File: config.mk
export PLATFORM = ihp-sg13g2
export DESIGN_NAME = usb_pkt_decoder
export DESIGN_NICKNAME = d
export VERILOG_FILES = /design/src/rtl/usb_pkt_decoder.sv
export SDC_FILE = /design/constraint.sdc
export NUM_CORES = 1
export LEC_CHECK = 0
export ABC_AREA = 1
export ABC_CLOCK_PERIOD_IN_PS = 2400
export BUFFER_PORTS_ARGS = -buffer_cell sg13g2_buf_2
export CAP_MARGIN = 20
export CORE_MARGIN = 20
export CORE_UTILIZATION = 58
export DETAILED_ROUTE_END_ITERATION = 12
export HOLD_SLACK_MARGIN = 0.05
export PLACE_DENSITY_LB_ADDON = 0.12
export SLEW_MARGIN = 20
export SYNTH_ARGS = -nofsm -noshare
export SYNTH_HDL_FRONTEND = slang
export SYNTH_SLANG_ARGS = --single-unit
File: constraint.sdc
create_clock -name clk -period 2.4 [get_ports clk]
set_clock_uncertainty 0.15 [all_clocks]
set_input_delay 0.48 -clock clk [delete_from_list [all_inputs] [get_ports clk]]
set_output_delay 0.48 -clock clk [all_outputs]
set_load 0.03 [all_outputs]
File: src/rtl/usb_pkt_decoder.sv
// Receive-side USB packet decoder: PID/token/SOF/handshake/data parsing with
// CRC5/CRC16 checking, address/endpoint filtering and CRC-stripped payload stream.
module usb_pkt_decoder #(
  parameter int MAX_PACKET_SIZE = 512,
  parameter int ENDPOINTS       = 4,
  parameter int LEN_W           = $clog2(MAX_PACKET_SIZE+1)
) (
  input  logic                 clk,
  input  logic                 rst_n,
  input  logic                 axis_rx_tvalid_i,
  output logic                 axis_rx_tready_o,
  input  logic                 axis_rx_tlast_i,
  input  logic [7:0]           axis_rx_tdata_i,
  input  logic [6:0]           device_address,
  input  logic [ENDPOINTS-1:0] ep_enable,
  output logic                 tok_valid,
  output logic [1:0]           tok_type,
  output logic [6:0]           tok_addr,
  output logic [3:0]           tok_endp,
  output logic                 sof_valid,
  output logic [10:0]          sof_frame,
  output logic                 hsk_valid,
  output logic [1:0]           hsk_type,
  output logic                 dat_tvalid,
  output logic                 dat_tlast,
  output logic [7:0]           dat_tdata,
  output logic [1:0]           dat_type,
  output logic                 dat_end,
  output logic                 dat_crc_ok,
  output logic [LEN_W-1:0]     dat_len,
  output logic                 err_pid,
  output logic                 err_crc5,
  output logic                 err_len,
  output logic                 err_babble
);
  localparam logic [2:0] ST_IDLE  = 3'd0;
  localparam logic [2:0] ST_TOKEN = 3'd1;
  localparam logic [2:0] ST_SOF   = 3'd2;
  localparam logic [2:0] ST_DATA  = 3'd3;
  localparam logic [2:0] ST_DROP  = 3'd4;

  localparam logic [LEN_W-1:0] MAX_LEN = LEN_W'(MAX_PACKET_SIZE);
  localparam logic [4:0]       EP_N    = 5'(ENDPOINTS);

  // CRC5 field as it appears on the wire in byte 2 bits [7:3]
  function automatic logic [4:0] crc5_field(input logic [10:0] d);
    logic [4:0] c;
    c = 5'h1f;
    for (int i = 0; i < 11; i++)
      c = (c[4] ^ d[i]) ? ({c[3:0], 1'b0} ^ 5'h05) : {c[3:0], 1'b0};
    c = ~c;
    return {c[0], c[1], c[2], c[3], c[4]};
  endfunction

  // Reflected CRC16 (poly 0x8005), LSB-first byte update
  function automatic logic [15:0] crc16_byte(input logic [15:0] c_in, input logic [7:0] b);
    logic [15:0] c;
    c = c_in ^ {8'h00, b};
    for (int i = 0; i < 8; i++)
      c = c[0] ? ({1'b0, c[15:1]} ^ 16'hA001) : {1'b0, c[15:1]};
    return c;
  endfunction

  logic [2:0]       state;
  logic [3:0]       pid;
  logic [1:0]       cnt;
  logic [7:0]       tk_b1;
  logic             match;
  logic [7:0]       dl0, dl1;
  logic [15:0]      crc;
  logic [LEN_W-1:0] pcnt;
  logic             babble;

  logic [7:0]       b;
  logic             last;
  logic             pid_ok, push, over, babble_nx, tok_match;
  logic [10:0]      tk_d11;
  logic [15:0]      crc_nx, ep_pad;
  logic [LEN_W-1:0] pcnt_nx;

  assign axis_rx_tready_o = 1'b1;
  assign b    = axis_rx_tdata_i;
  assign last = axis_rx_tlast_i;

  always_comb begin
    ep_pad = '0;
    ep_pad[ENDPOINTS-1:0] = ep_enable;
    pid_ok    = (b[3:0] == ~b[7:4]) && (b[1:0] != 2'b00);
    tk_d11    = {b[2:0], tk_b1};
    tok_match = (tk_b1[6:0] == device_address) && ({1'b0, tk_d11[10:7]} < EP_N)
                && ep_pad[tk_d11[10:7]];
    // cnt==2 means the delay line is full, so this beat pushes a payload byte out
    push      = (cnt == 2'd2);
    over      = (pcnt == MAX_LEN);
    pcnt_nx   = (push && !over) ? pcnt + LEN_W'(1) : pcnt;
    babble_nx = babble | (push && over);
    crc_nx    = push ? crc16_byte(crc, dl0) : crc;
  end

  always_ff @(posedge clk or negedge rst_n) begin
    if (!rst_n) begin
      state <= ST_IDLE;  pid <= '0;  cnt <= '0;  tk_b1 <= '0;  match <= 1'b0;
      dl0 <= '0;  dl1 <= '0;  crc <= 16'hFFFF;  pcnt <= '0;  babble <= 1'b0;
      tok_valid <= 1'b0;  tok_type <= '0;  tok_addr <= '0;  tok_endp <= '0;
      sof_valid <= 1'b0;  sof_frame <= '0;  hsk_valid <= 1'b0;  hsk_type <= '0;
      dat_tvalid <= 1'b0;  dat_tlast <= 1'b0;  dat_tdata <= '0;  dat_type <= '0;
      dat_end <= 1'b0;  dat_crc_ok <= 1'b0;  dat_len <= '0;
      err_pid <= 1'b0;  err_crc5 <= 1'b0;  err_len <= 1'b0;  err_babble <= 1'b0;
    end else begin
      tok_valid <= 1'b0;  sof_valid <= 1'b0;  hsk_valid <= 1'b0;
      dat_tvalid <= 1'b0;  dat_tlast <= 1'b0;  dat_end <= 1'b0;
      err_pid <= 1'b0;  err_crc5 <= 1'b0;  err_len <= 1'b0;  err_babble <= 1'b0;
      if (axis_rx_tvalid_i) begin
        case (state)
          ST_IDLE: begin
            pid <= b[3:0];  cnt <= '0;  pcnt <= '0;  babble <= 1'b0;  crc <= 16'hFFFF;
            if (!pid_ok) begin
              err_pid <= 1'b1;
              if (!last) state <= ST_DROP;
            end else if (b[1:0] == 2'b10) begin
              if (last) begin
                hsk_valid <= match;  hsk_type <= b[3:2];  match <= 1'b0;
              end else begin
                err_len <= 1'b1;  state <= ST_DROP;
              end
            end else if (last) begin
              err_len <= 1'b1;
            end else if (b[1:0] == 2'b11) begin
              state <= ST_DATA;  dat_type <= b[3:2];
            end else begin
              state <= (b[3:0] == 4'b0101) ? ST_SOF : ST_TOKEN;
            end
          end
          // The 3-byte check is evaluated on the tlast beat itself, so the
          // result strobes appear one cycle after that beat.
          ST_TOKEN, ST_SOF: begin
            if (cnt == 2'd0) tk_b1 <= b;
            if (cnt != 2'd3) cnt <= cnt + 2'd1;
            if (last) begin
              state <= ST_IDLE;
              if (cnt != 2'd1)                    err_len  <= 1'b1;
              else if (crc5_field(tk_d11) != b[7:3]) err_crc5 <= 1'b1;
              else if (state == ST_SOF) begin
                sof_valid <= 1'b1;  sof_frame <= tk_d11;  match <= 1'b0;
              end else begin
                tok_valid <= tok_match;  tok_type <= pid[3:2];
                tok_addr  <= tk_b1[6:0];  tok_endp <= tk_d11[10:7];
                match     <= tok_match;
              end
            end
          end
          ST_DATA: begin
            dl0 <= dl1;  dl1 <= b;
            if (cnt != 2'd2) cnt <= cnt + 2'd1;
            if (push) begin
              crc <= crc_nx;
              if (!over) begin
                dat_tvalid <= match;  dat_tdata <= dl0;  pcnt <= pcnt_nx;
              end else if (!babble) begin
                babble <= 1'b1;  err_babble <= 1'b1;
              end
            end
            if (last) begin
              state <= ST_IDLE;  match <= 1'b0;
              if (cnt == 2'd0) err_len <= 1'b1;
              else begin
                dat_end    <= match;
                dat_tlast  <= match && push && !over;
                dat_len    <= pcnt_nx;
                dat_crc_ok <= !babble_nx && (~crc_nx == {b, dl1});
              end
            end
          end
          ST_DROP: if (last) state <= ST_IDLE;
          default: state <= ST_IDLE;
        endcase
      end
    end
  end
endmodule
==> results of run 1 <==
-- cells by family after synthesis --
group	count (synthesis)	share of synthesized area, %
mux	15	2.41
flops	116	50.4
other cells	1	0.0643
buf+inv	112	7.72
compound gates	98	8.07
simple gates	320	23.4
xor+xnor	62	7.98
-- layer usage --
| metal | vias up | share of wire, % |
|---|---|---|
| Metal2 | 2436 | 53 |
| Metal3 | 134 | 44 |
| Metal4 | 3 | 2.9 |
| Metal1 | 2709 | - |
| Metal5 | - | 0.074 |
-- flip-flops by register name (all words and copies together) (netlist names), 2 cells and up --
| name | flops |
|---|---|
| cnt | 2 |
| crc | 16 |
| dat_len | 10 |
| dat_tdata | 8 |
| dat_type | 2 |
| dl0 | 8 |
| dl1 | 8 |
| hsk_type | 2 |
| pcnt | 10 |
| pid | 2 |
| sof_frame | 11 |
| state | 3 |
| tk_b1 | 8 |
| tok_addr | 7 |
| tok_endp | 4 |
| tok_type | 2 |
-- worst paths after layout --
| check | startpoint | to | depth (start not counted) |
|---|---|---|---|
| worst min register to register | babble$_DFFE_PN0P_ | err_babble$_DFF_PN0_ | 1 |
| worst min-delay path | babble$_DFFE_PN0P_ | err_babble$_DFF_PN0_ | 1 |
| max in group asynchronous | rst_n | sof_frame[10]$_DFFE_PN0P_ | 4 |
| min in group asynchronous | rst_n | dl0[5]$_DFFE_PN0P_ | 1 |
| worst max register to register | tk_b1[0]$_DFFE_PN0P_ | sof_frame[9]$_DFFE_PN0P_ | 11 |
| worst max-delay path | tk_b1[0]$_DFFE_PN0P_ | sof_frame[9]$_DFFE_PN0P_ | 11 |
-- where the power goes --
group	internal, mW	switching [mW]	total [mW]
combinational	0.397	0.584	0.981
clock	1.99	0.792	2.78
sequential	2.85	0.145	2.99
total	5.23	1.52	6.75
-- final cells by class --
class,instances,area [sq um],share of cell area (%)
Clock buffer,49,1500,11.1
Sequential cell,116,5680,41.9
Multi-Input combinational cell,495,4720,34.8
Tie cell,1,7.26,0.0535
Clock inverter,12,65.3,0.482
Timing Repair Buffer,134,1160,8.54
Inverter,75,414,3.05
-- critical path, delay by kind of cell, from the launching register on --
| family | cells | cell delay [ns] |
|---|---|---|
| buffers and inverters | 2 | 0.27 |
| xor gates and xnor gates | 3 | 0.53 |
| AOI/OAI and AO/OA | 1 | 0.10 |
| DFF | 1 | 0.29 |
| and+or+nand+nor | 5 | 0.62 |
-- layout by cell type (no fill, tap or decap) --
master      n
buf_1      46
a22oi_1     3
nor2b_1     4
nor4_1      3
buf_4       2
xor2_1      8
buf_2      85
nand2b_1    6
buf_16     16
nand3_1    51
dfrbpq_1  116
nand3b_1    2
o21ai_1    62
nor3_2      2
tiehi       1
a21oi_1    30
nor3_1      6
a221oi_1    3
buf_8      34
inv_4       1
mux2_1     15
nor2_1     46
xnor2_1    54
nand2_1   157
nor2_2      5
nand2_2    32
inv_1      86
nand4_1     6
==> impl_metrics.env, run 1 <==
export IMPL_cap_violations=0
export IMPL_metal3RoutedLength_um=10000
export IMPL_die_height_um=179
export IMPL_yosys_warnings=1
export IMPL_arrival_ns=2.19
export IMPL_p_per_area_nw_per_um2=498
export IMPL_yosys_area_top_type_share_pct=50.4
export IMPL_overflow=0
export IMPL_num_vias=5282
export IMPL_metal2_usage_pct=25.1
export IMPL_post_drt_wl_per_cell_um=25.9
export IMPL_die_w_um=179
export IMPL_cp_cell_sequence="xnor2_1 > xnor2_1 > xnor2_1 > nand3_1 > a21oi_1 > nand3_1 > nor2_2 > buf_2 > buf_8 > nand3_1 > nand2_1"
export IMPL_use_metal3_pct=15.4
export IMPL_drv_fanout=1
export IMPL_worstSkewPairLatency_ns=0.37
export IMPL_post_drt_via_cell_ratio=5.99
export IMPL_path_clk_slew_ns=0.03
export IMPL_drc=0
export IMPL_grt_pass1_vias=5400
export IMPL_cts_tree="done"
export IMPL_synth_nets=747
export IMPL_synth_top_area_cell="dfrbpq_1"
export IMPL_fin_hold_ws_ns=0.134
export IMPL_cts_root_buf="buf_8"
export IMPL_status="complete, but fails checks"
export IMPL_crit_fanout=8
export IMPL_drt_iter0_markers=248
export IMPL_synth_cell_types=26
export IMPL_synth_cells=724
export IMPL_grt_pass1_wl_um=36100
export IMPL_finalWeightedCongestion=0.492
export IMPL_synthFlopType="dfrbpq_1"
export IMPL_area_growth_pct=20.1
export IMPL_finish_cell_count_without_fillers=882
export IMPL_firstDrtPassIters=5
export IMPL_start_util_pct=59.6
export IMPL_critPathRequiredTime_ns=2.49
export IMPL_tightest_slew_ns=0.456
export IMPL_grt_max_degree=17
export IMPL_total_power_mw=6.75
export IMPL_cts_resized=0
export IMPL_place_ws_ns=0.0919
export IMPL_grt_setup_unrepaired="no"
export IMPL_power_leakage_nw=429
export IMPL_std_cell_rows=36
export IMPL_final_util_pct=71.6
export IMPL_placed_cells=821
export IMPL_synth_top_cells_by_count="157 x nand2_1, 116 x dfrbpq_1, 74 x inv_1"
export IMPL_syn_area_per_cell_sq_um=15.6
export IMPL_htree_levels=5
export IMPL_postCtsSetupRepairBufs=0
export IMPL_hold_buffers=0
export IMPL_cpPeakStageDelay_ns=0.29
export IMPL_dieArea_sq_um=32200
export IMPL_start_kind="flip-flop"
export IMPL_setup_viol=0
export IMPL_wl_metal4_um=659
export IMPL_violations="max-fanout violations"
export IMPL_slew_headroom_pct=81.8
export IMPL_rrSetupSlack_ns=0.30
export IMPL_io_buffer_count=79
export IMPL_final_nets=895
export IMPL_routed_wl_um=22800
export IMPL_drive_gt1_share_pct=20.1
export IMPL_ant_nets=0
export IMPL_grt_use_metal4_pct=0
export IMPL_wl_metal2_um=12200
export IMPL_io_pins=81
export IMPL_yosysMostFrequentCell="nand2_1"
export IMPL_yosys_register_bits=116
export IMPL_tap_cells=0
export IMPL_dp_hpwl_um=17500
export IMPL_n_fill_cell=891
export IMPL_core_area_sq_um=18900
export IMPL_seq_area_frac_synth_pct=50.4
export IMPL_hold_class="reg2reg"
export IMPL_clockBufferDepth=3
export IMPL_busiest_layer="Metal2"
export IMPL_grt_antenna_before_repair=0
export IMPL_dpl_cell_area_sq_um=12000
export IMPL_design_area_sq_um=13600
export IMPL_irDropWorstVdd_mv=6.57
export IMPL_finalHoldViolCount=0
export IMPL_synthTopCellsByArea="dfrbpq_1 50%, nand2_1 10%, xnor2_1 6.9%"
export IMPL_setup_tns_ns=0
export IMPL_fin_crit_ns=2.10
export IMPL_clock_sinks=116
export IMPL_grt_usage_pct=9.83
export IMPL_synth_area_sq_um=11300
export IMPL_slowest_stage="dfrbpq_1"
export IMPL_period_share_pct=87.6
export IMPL_crit_path_end_kind="flip-flop"
export IMPL_critical_path_class="reg2reg"
export IMPL_cts_buffers_inserted=49
export IMPL_diodes=0
export IMPL_max_freq_ghz=0.476
export IMPL_layout_setup_ws_ns=0.297
export IMPL_drv_slew=0
(Power assumes the default switching activity.)
==> inputs of run 2 (changes only) <==
--- a/config.mk
+++ b/config.mk
@@ -6,11 +6,13 @@
 export NUM_CORES = 1
 export LEC_CHECK = 0
 export ABC_AREA = 1
-export ABC_CLOCK_PERIOD_IN_PS = 2400
+export ABC_CLOCK_PERIOD_IN_PS = 2450
 export BUFFER_PORTS_ARGS = -buffer_cell sg13g2_buf_2
 export CAP_MARGIN = 20
+export CELL_PAD_IN_SITES_DETAIL_PLACEMENT = 1
+export CELL_PAD_IN_SITES_GLOBAL_PLACEMENT = 1
 export CORE_MARGIN = 20
-export CORE_UTILIZATION = 58
+export CORE_UTILIZATION = 30
 export DETAILED_ROUTE_END_ITERATION = 12
 export HOLD_SLACK_MARGIN = 0.05
 export PLACE_DENSITY_LB_ADDON = 0.12
==> constraint.sdc (replaced) <==
create_clock -name clk -period 2.45 [get_ports clk]
set_clock_uncertainty 0.15 [all_clocks]
set_input_delay 0.49 -clock clk [delete_from_list [all_inputs] [get_ports clk]]
set_output_delay 0.49 -clock clk [all_outputs]
set_load 0.03 [all_outputs]
==> run 2 against run 1 <==
  * The flow still finishes with violations (max-fanout violations)
  * Cell count is 1.2% higher
  * Combinational power is 1% higher
  * Clock power is 2% lower
  * Critical path type unchanged
  * Register-to-register slack hardly changed
  * Non-clock buffer count is 11 higher
  * Wire length is 16% higher
==> impl_metrics.env, run 2 (synthesis results as in run 1) <==
export IMPL_finalWeightedCongestion=0.488
export IMPL_cts_root_buf="buf_8"
export IMPL_layout_setup_ws_ns=0.289
export IMPL_start_kind="flip-flop"
export IMPL_grt_setup_unrepaired="no"
export IMPL_tightest_slew_ns=0.443
export IMPL_drt_iter0_markers=146
export IMPL_ant_nets=0
export IMPL_grt_pass1_vias=5766
export IMPL_drv_fanout=1
export IMPL_top_regs="crc x16, sof_frame x11"
export IMPL_area_growth_pct=20.7
export IMPL_grt_max_degree=17
export IMPL_io_pins=81
export IMPL_final_cell_mix="157 x nand2_1, 116 x dfrbpq_1, 86 x inv_1"
export IMPL_wl_metal4_um=174
export IMPL_internal_power_mw=5.13
export IMPL_postCtsSetupRepairBufs=0
export IMPL_dpl_cell_area_sq_um=12100
export IMPL_design_area_sq_um=13600
export IMPL_dp_hpwl_um=21000
export IMPL_wl_metal2_um=14200
export IMPL_layout_commonest_cell="nand2_1"
export IMPL_setup_tns_ns=0
export IMPL_clockPowerShare_pct=41.2
export IMPL_start_util_pct=30.9
export IMPL_hold_class="reg2reg"
export IMPL_final_util_pct=37.3
export IMPL_irDropWorstVdd_mv=10.0
export IMPL_grt_usage_pct=6.60
export IMPL_grt_antenna_before_repair=0
export IMPL_cap_violations=0
export IMPL_std_cell_rows=50
export IMPL_routed_wl_um=26500
export IMPL_final_nets=906
export IMPL_core_area_sq_um=36600
export IMPL_slew_headroom_pct=82.3
export IMPL_place_ws_ns=0.235
export IMPL_clockBufferDepth=3
export IMPL_power_switching_mw=1.50
export IMPL_finish_cell_count_without_fillers=893
export IMPL_n_fill_cell=2614
export IMPL_cts_buffers_inserted=49
export IMPL_num_vias=5171
export IMPL_period_share_pct=88.2
export IMPL_arrival_ns=2.26
export IMPL_drive_gt1_share_pct=19.8
export IMPL_fin_crit_ns=2.16
export IMPL_combPwrFrac_pct=14.9
export IMPL_io_buffer_count=79
export IMPL_die_w_um=234
export IMPL_die_height_um=234
export IMPL_power_leakage_nw=1430
export IMPL_worstSkewPairLatency_ns=0.37
export IMPL_post_drt_via_cell_ratio=5.79
export IMPL_max_freq_ghz=0.463
export IMPL_drv_slew=0
export IMPL_total_power_mw=6.63
export IMPL_path_clk_slew_ns=0.02
export IMPL_crit_path_end_kind="flip-flop"
export IMPL_top_register="crc"
export IMPL_overflow=0
export IMPL_seq_power_share_pct=43.9
export IMPL_post_drt_wl_per_cell_um=29.7
export IMPL_firstDrtPassIters=6
export IMPL_fin_hold_ws_ns=0.134
export IMPL_finalHoldViolCount=0
export IMPL_critPathRequiredTime_ns=2.55
export IMPL_p_per_area_nw_per_um2=486
export IMPL_largest_reg_flops=16
export IMPL_status="complete, but fails checks"
export IMPL_metal3RoutedLength_um=12200
export IMPL_drc=0
export IMPL_htree_levels=5
export IMPL_violations="max-fanout violations"
export IMPL_critical_path_class="reg2reg"
export IMPL_crit_fanout=8
export IMPL_diodes=0
export IMPL_dieArea_sq_um=54700
export IMPL_cts_resized=0
export IMPL_grt_pass1_wl_um=41100
export IMPL_placed_cells=832
export IMPL_clock_sinks=116
export IMPL_setup_viol=0
export IMPL_p_sw_share_pct=22.6
export IMPL_tap_cells=0
export IMPL_hold_buffers=0
export IMPL_cts_tree="done"
[run 2: layer usage]
layer | GRT usage (%) | vias up | share of wire, %
Metal1 | - | 2729 | -
Metal2 | 15.9 | 2411 | 53
Metal3 | 11.0 | 31 | 46
Metal4 | 0 | 0 | 0.66
Metal5 | 0 | - | 0
[run 2: final timing paths]
path	startpoint	endpoint	slack, ns	depth (start not counted)
setup / recovery	cnt[1]$_DFFE_PN0P_	dat_crc_ok$_DFFE_PN0P_	0.29	16
hold / removal	sof_frame[4]$_DFFE_PN0P_	sof_frame[4]$_DFFE_PN0P_	0.13	2
setup reg to reg	cnt[1]$_DFFE_PN0P_	dat_crc_ok$_DFFE_PN0P_	0.29	16
hold reg to reg	sof_frame[4]$_DFFE_PN0P_	sof_frame[4]$_DFFE_PN0P_	0.13	2
max in group asynchronous	rst_n	sof_frame[8]$_DFFE_PN0P_	1.28	4
min in group asynchronous	rst_n	dl0[4]$_DFFE_PN0P_	0.24	1
[run 2: final cells by class]
type / instances / area, sq um / area share [%]
flip-flops and latches: 116 / 5680 / 41.7
multi-input cells: 495 / 4720 / 34.7
clock buffers: 49 / 1500 / 11.0
repair buffers: 145 / 1230 / 9.02
inverters: 75 / 414 / 3.04
clock inverters: 12 / 65.3 / 0.479
tie cells: 1 / 7.26 / 0.0533
[run 2: power groups by stage]
stage / Clock [mW] / Sequential (mW) / Combinational, mW
final: 2.73 / 2.91 / 0.991
after global routing: 2.87 / 2.93 / 1.11
after CTS: 2.76 / 2.92 / 1.00
after detailed placement: 0 / 2.93 / 0.994
after global placement: 0 / 2.93 / 0.984
after floorplan: 0 / 2.89 / 0.831
[run 2: worst max-delay path, cell delays in order, from the launching register on]
cell	delay, ns
dfrbpq_1	0.23
inv_1	0.08
nor2_1	0.22
buf_2	0.20
nand2_1	0.07
o21ai_1	0.08
xnor2_1	0.16
nand3_1	0.13
nor2_1	0.11
nand2_1	0.07
nor2_1	0.08
nand2_1	0.06
nor2_1	0.06
nand2_1	0.06
a21oi_1	0.10
nand2_1	0.14
nand2_1	0.05
==> inputs of run 3 (changes only) <==
--- a/config.mk
+++ b/config.mk
@@ -5,7 +5,6 @@
 export SDC_FILE = /design/constraint.sdc
 export NUM_CORES = 1
 export LEC_CHECK = 0
-export ABC_AREA = 1
 export ABC_CLOCK_PERIOD_IN_PS = 2450
 export BUFFER_PORTS_ARGS = -buffer_cell sg13g2_buf_2
 export CAP_MARGIN = 20
==> run 3 against run 2 <==
  * Wire length decreased by 6.3%
  * First-iteration DRC count up 6.2%
  * Synthesized cell count shrank 16%
  * Sequential power decreased by 8.6%
  * The flow still finishes with violations (max-fanout violations)
  * Cell count fell by 16%
  * Largest power group is now the clock network
  * Power fell by 14%
  * Highest routed layer unchanged
  * Critical endpoint is now sof_frame[3]$_DFFE_PN0P_
==> impl_metrics.env, run 3 <==
export IMPL_tightest_slew_ns=0.370
export IMPL_slew_headroom_pct=85.3
export IMPL_yosysMostFrequentCell="dfrbpq_1"
export IMPL_status="complete, but fails checks"
export IMPL_cts_root_buf="buf_8"
export IMPL_grt_setup_unrepaired="no"
export IMPL_syn_area_per_cell_sq_um=18.0
export IMPL_yosys_register_bits=116
export IMPL_path_clk_slew_ns=0.02
export IMPL_drv_fanout=1
export IMPL_start_kind="flip-flop"
export IMPL_period_share_pct=84.6
export IMPL_post_drt_wl_per_cell_um=33.1
export IMPL_rr_worst_depth=9
export IMPL_core_area_sq_um=35200
export IMPL_design_area_sq_um=13200
export IMPL_cts_buffers_inserted=49
export IMPL_ant_nets=0
export IMPL_drc=0
export IMPL_std_cell_rows=49
export IMPL_setup_tns_ns=0
export IMPL_grt_pass1_vias=5253
export IMPL_final_nets=765
export IMPL_timing_rr_end="sof_frame[3]$_DFFE_PN0P_"
export IMPL_synth_cells=606
export IMPL_post_drt_via_cell_ratio=6.18
export IMPL_violations="max-fanout violations"
export IMPL_num_vias=4646
export IMPL_io_buffer_count=79
export IMPL_cap_violations=0
export IMPL_finalWeightedCongestion=0.509
export IMPL_worstSkewPairLatency_ns=0.37
export IMPL_die_w_um=231
export IMPL_critPathRequiredTime_ns=2.55
export IMPL_largest_reg_flops=16
export IMPL_top_regs="crc x16, sof_frame x11"
export IMPL_synth_area_sq_um=10900
export IMPL_top_register="crc"
export IMPL_cts_resized=0
export IMPL_n_fill_cell=2411
export IMPL_clockBufferDepth=3
export IMPL_hold_depth=2
export IMPL_layout_setup_ws_ns=0.376
export IMPL_hold_path_startpoint="dat_len[1]$_DFFE_PN0P_"
export IMPL_grt_pass1_wl_um=38500
export IMPL_grt_antenna_before_repair=0
export IMPL_multi_input_area_sq_um=4590
export IMPL_finalHoldViolCount=0
export IMPL_tap_cells=0
export IMPL_dp_hpwl_um=19300
export IMPL_diodes=0
export IMPL_yosys_warnings=1
export IMPL_arrival_ns=2.17
export IMPL_area_growth_pct=20.8
export IMPL_yosys_area_top_type_share_pct=52.2
export IMPL_layout_commonest_cell="dfrbpq_1"
export IMPL_drv_slew=0
export IMPL_fin_hold_ws_ns=0.130
export IMPL_cts_tree="done"
export IMPL_hold_class="reg2reg"
export IMPL_overflow=0
export IMPL_dpl_cell_area_sq_um=11600
export IMPL_clock_sinks=116
export IMPL_setup_viol=0
export IMPL_start_util_pct=30.9
export IMPL_final_cell_mix="116 x dfrbpq_1, 83 x buf_2, 74 x o21ai_1"
export IMPL_fin_crit_ns=2.07
export IMPL_synth_top_cells_by_count="116 x dfrbpq_1, 74 x o21ai_1, 53 x nand2_1"
export IMPL_place_ws_ns=0.138
export IMPL_dieArea_sq_um=53100
export IMPL_postCtsSetupRepairBufs=0
export IMPL_placed_cells=691
export IMPL_r2r_start="tk_b1[4]$_DFFE_PN0P_"
export IMPL_io_pins=81
export IMPL_routed_wl_um=24900
export IMPL_hold_path_endpoint="dat_len[1]$_DFFE_PN0P_"
export IMPL_max_freq_ghz=0.482
export IMPL_drt_iter0_markers=155
export IMPL_hold_buffers=0
export IMPL_crit_fanout=8
export IMPL_synth_nets=629
export IMPL_critical_path_class="reg2reg"
export IMPL_rrSetupSlack_ns=0.38
export IMPL_grt_usage_pct=6.33
export IMPL_crit_path_end_kind="flip-flop"
export IMPL_synth_cell_types=32
export IMPL_htree_levels=5
export IMPL_irDropWorstVdd_mv=3.35
export IMPL_drive_gt1_share_pct=18.0
export IMPL_regArea_sq_um=5680
export IMPL_synthFlopType="dfrbpq_1"
export IMPL_total_power_mw=5.67
export IMPL_grt_max_degree=17
export IMPL_seq_area_frac_synth_pct=52.2
export IMPL_power_leakage_nw=1400
export IMPL_p_per_area_nw_per_um2=431
export IMPL_firstDrtPassIters=4
export IMPL_synthTopCellsByArea="dfrbpq_1 52%, mux2_1 8.5%, xnor2_1 6.9%"
export IMPL_die_height_um=231
export IMPL_synth_top_area_cell="dfrbpq_1"
export IMPL_finish_cell_count_without_fillers=752
export IMPL_final_util_pct=37.4
-- run 3: changes by cell type in the layout (fill, tap and decap cells not counted), moves of 16 or more --
cell / previous run / this run
a21oi_1: 30 / 14
nand2_2: 32 / 0
mux2_1: 15 / 51
nand2_1: 157 / 53
inv_1: 86 / 36
nand3_1: 51 / 31
nor2_1: 46 / 24
-- run 3: worst max-delay path by stage --
stage	from	endpoint	slack, ns	depth (start not counted)
after floorplan	axis_rx_tdata_i[2]	tok_addr[0]$_DFFE_PN0P_	0.47	11
after global placement	axis_rx_tdata_i[2]	tok_addr[6]$_DFFE_PN0P_	0.23	10
after detailed placement	axis_rx_tdata_i[2]	sof_frame[6]$_DFFE_PN0P_	0.14	10
after CTS	tk_b1[4]$_DFFE_PN0P_	sof_frame[3]$_DFFE_PN0P_	0.34	9
after global routing	tk_b1[4]$_DFFE_PN0P_	sof_frame[3]$_DFFE_PN0P_	0.18	9
final	tk_b1[4]$_DFFE_PN0P_	sof_frame[3]$_DFFE_PN0P_	0.38	9
-- run 3: power breakdown --
part | internal, mW | switching, mW | total [mW]
logic | 0.117 | 0.173 | 0.289
registers | 2.62 | 0.0367 | 2.66
clock network | 1.95 | 0.775 | 2.72
total | 4.68 | 0.984 | 5.67
-- run 3: cell type report --
cell class / count / share of cell area, %
tie: 1 / 0.0552
clock buffer: 49 / 11.4
multi-input combinational: 410 / 34.9
timing repair buffer: 140 / 8.92
inverter: 24 / 0.993
sequential: 116 / 43.2
clock inverter: 12 / 0.497
-- run 3: routing by layer --
layer	vias up	share of wire, %	track usage [%]	wire length (um)
Metal3	27	46	10.6	11500
Metal1	2429	-	-	-
Metal5	-	0	0	0
Metal4	0	1.1	0.0488	270
Metal2	2190	52	15.1	13000
-- run 3: cells by family after synthesis --
kind of cell | after synthesis | synth area share [%]
and+or+nand+nor | 179 | 14.3
DFF | 116 | 52.2
AOI/OAI and AO/OA | 108 | 9.54
buffers and inverters | 79 | 5.61
xor gates and xnor gates | 71 | 9.46
muxes | 52 | 8.85
other | 1 | 0.0666
-- run 3: worst max-delay path, cell delays in order, from the launching register on --
cell      delay (ns)
dfrbpq_1        0.29
xnor2_1         0.18
xnor2_1         0.14
xnor2_1         0.16
and3_1          0.16
o21ai_1         0.07
a22oi_1         0.22
nand3_1         0.23
buf_2           0.20
mux2_1          0.16
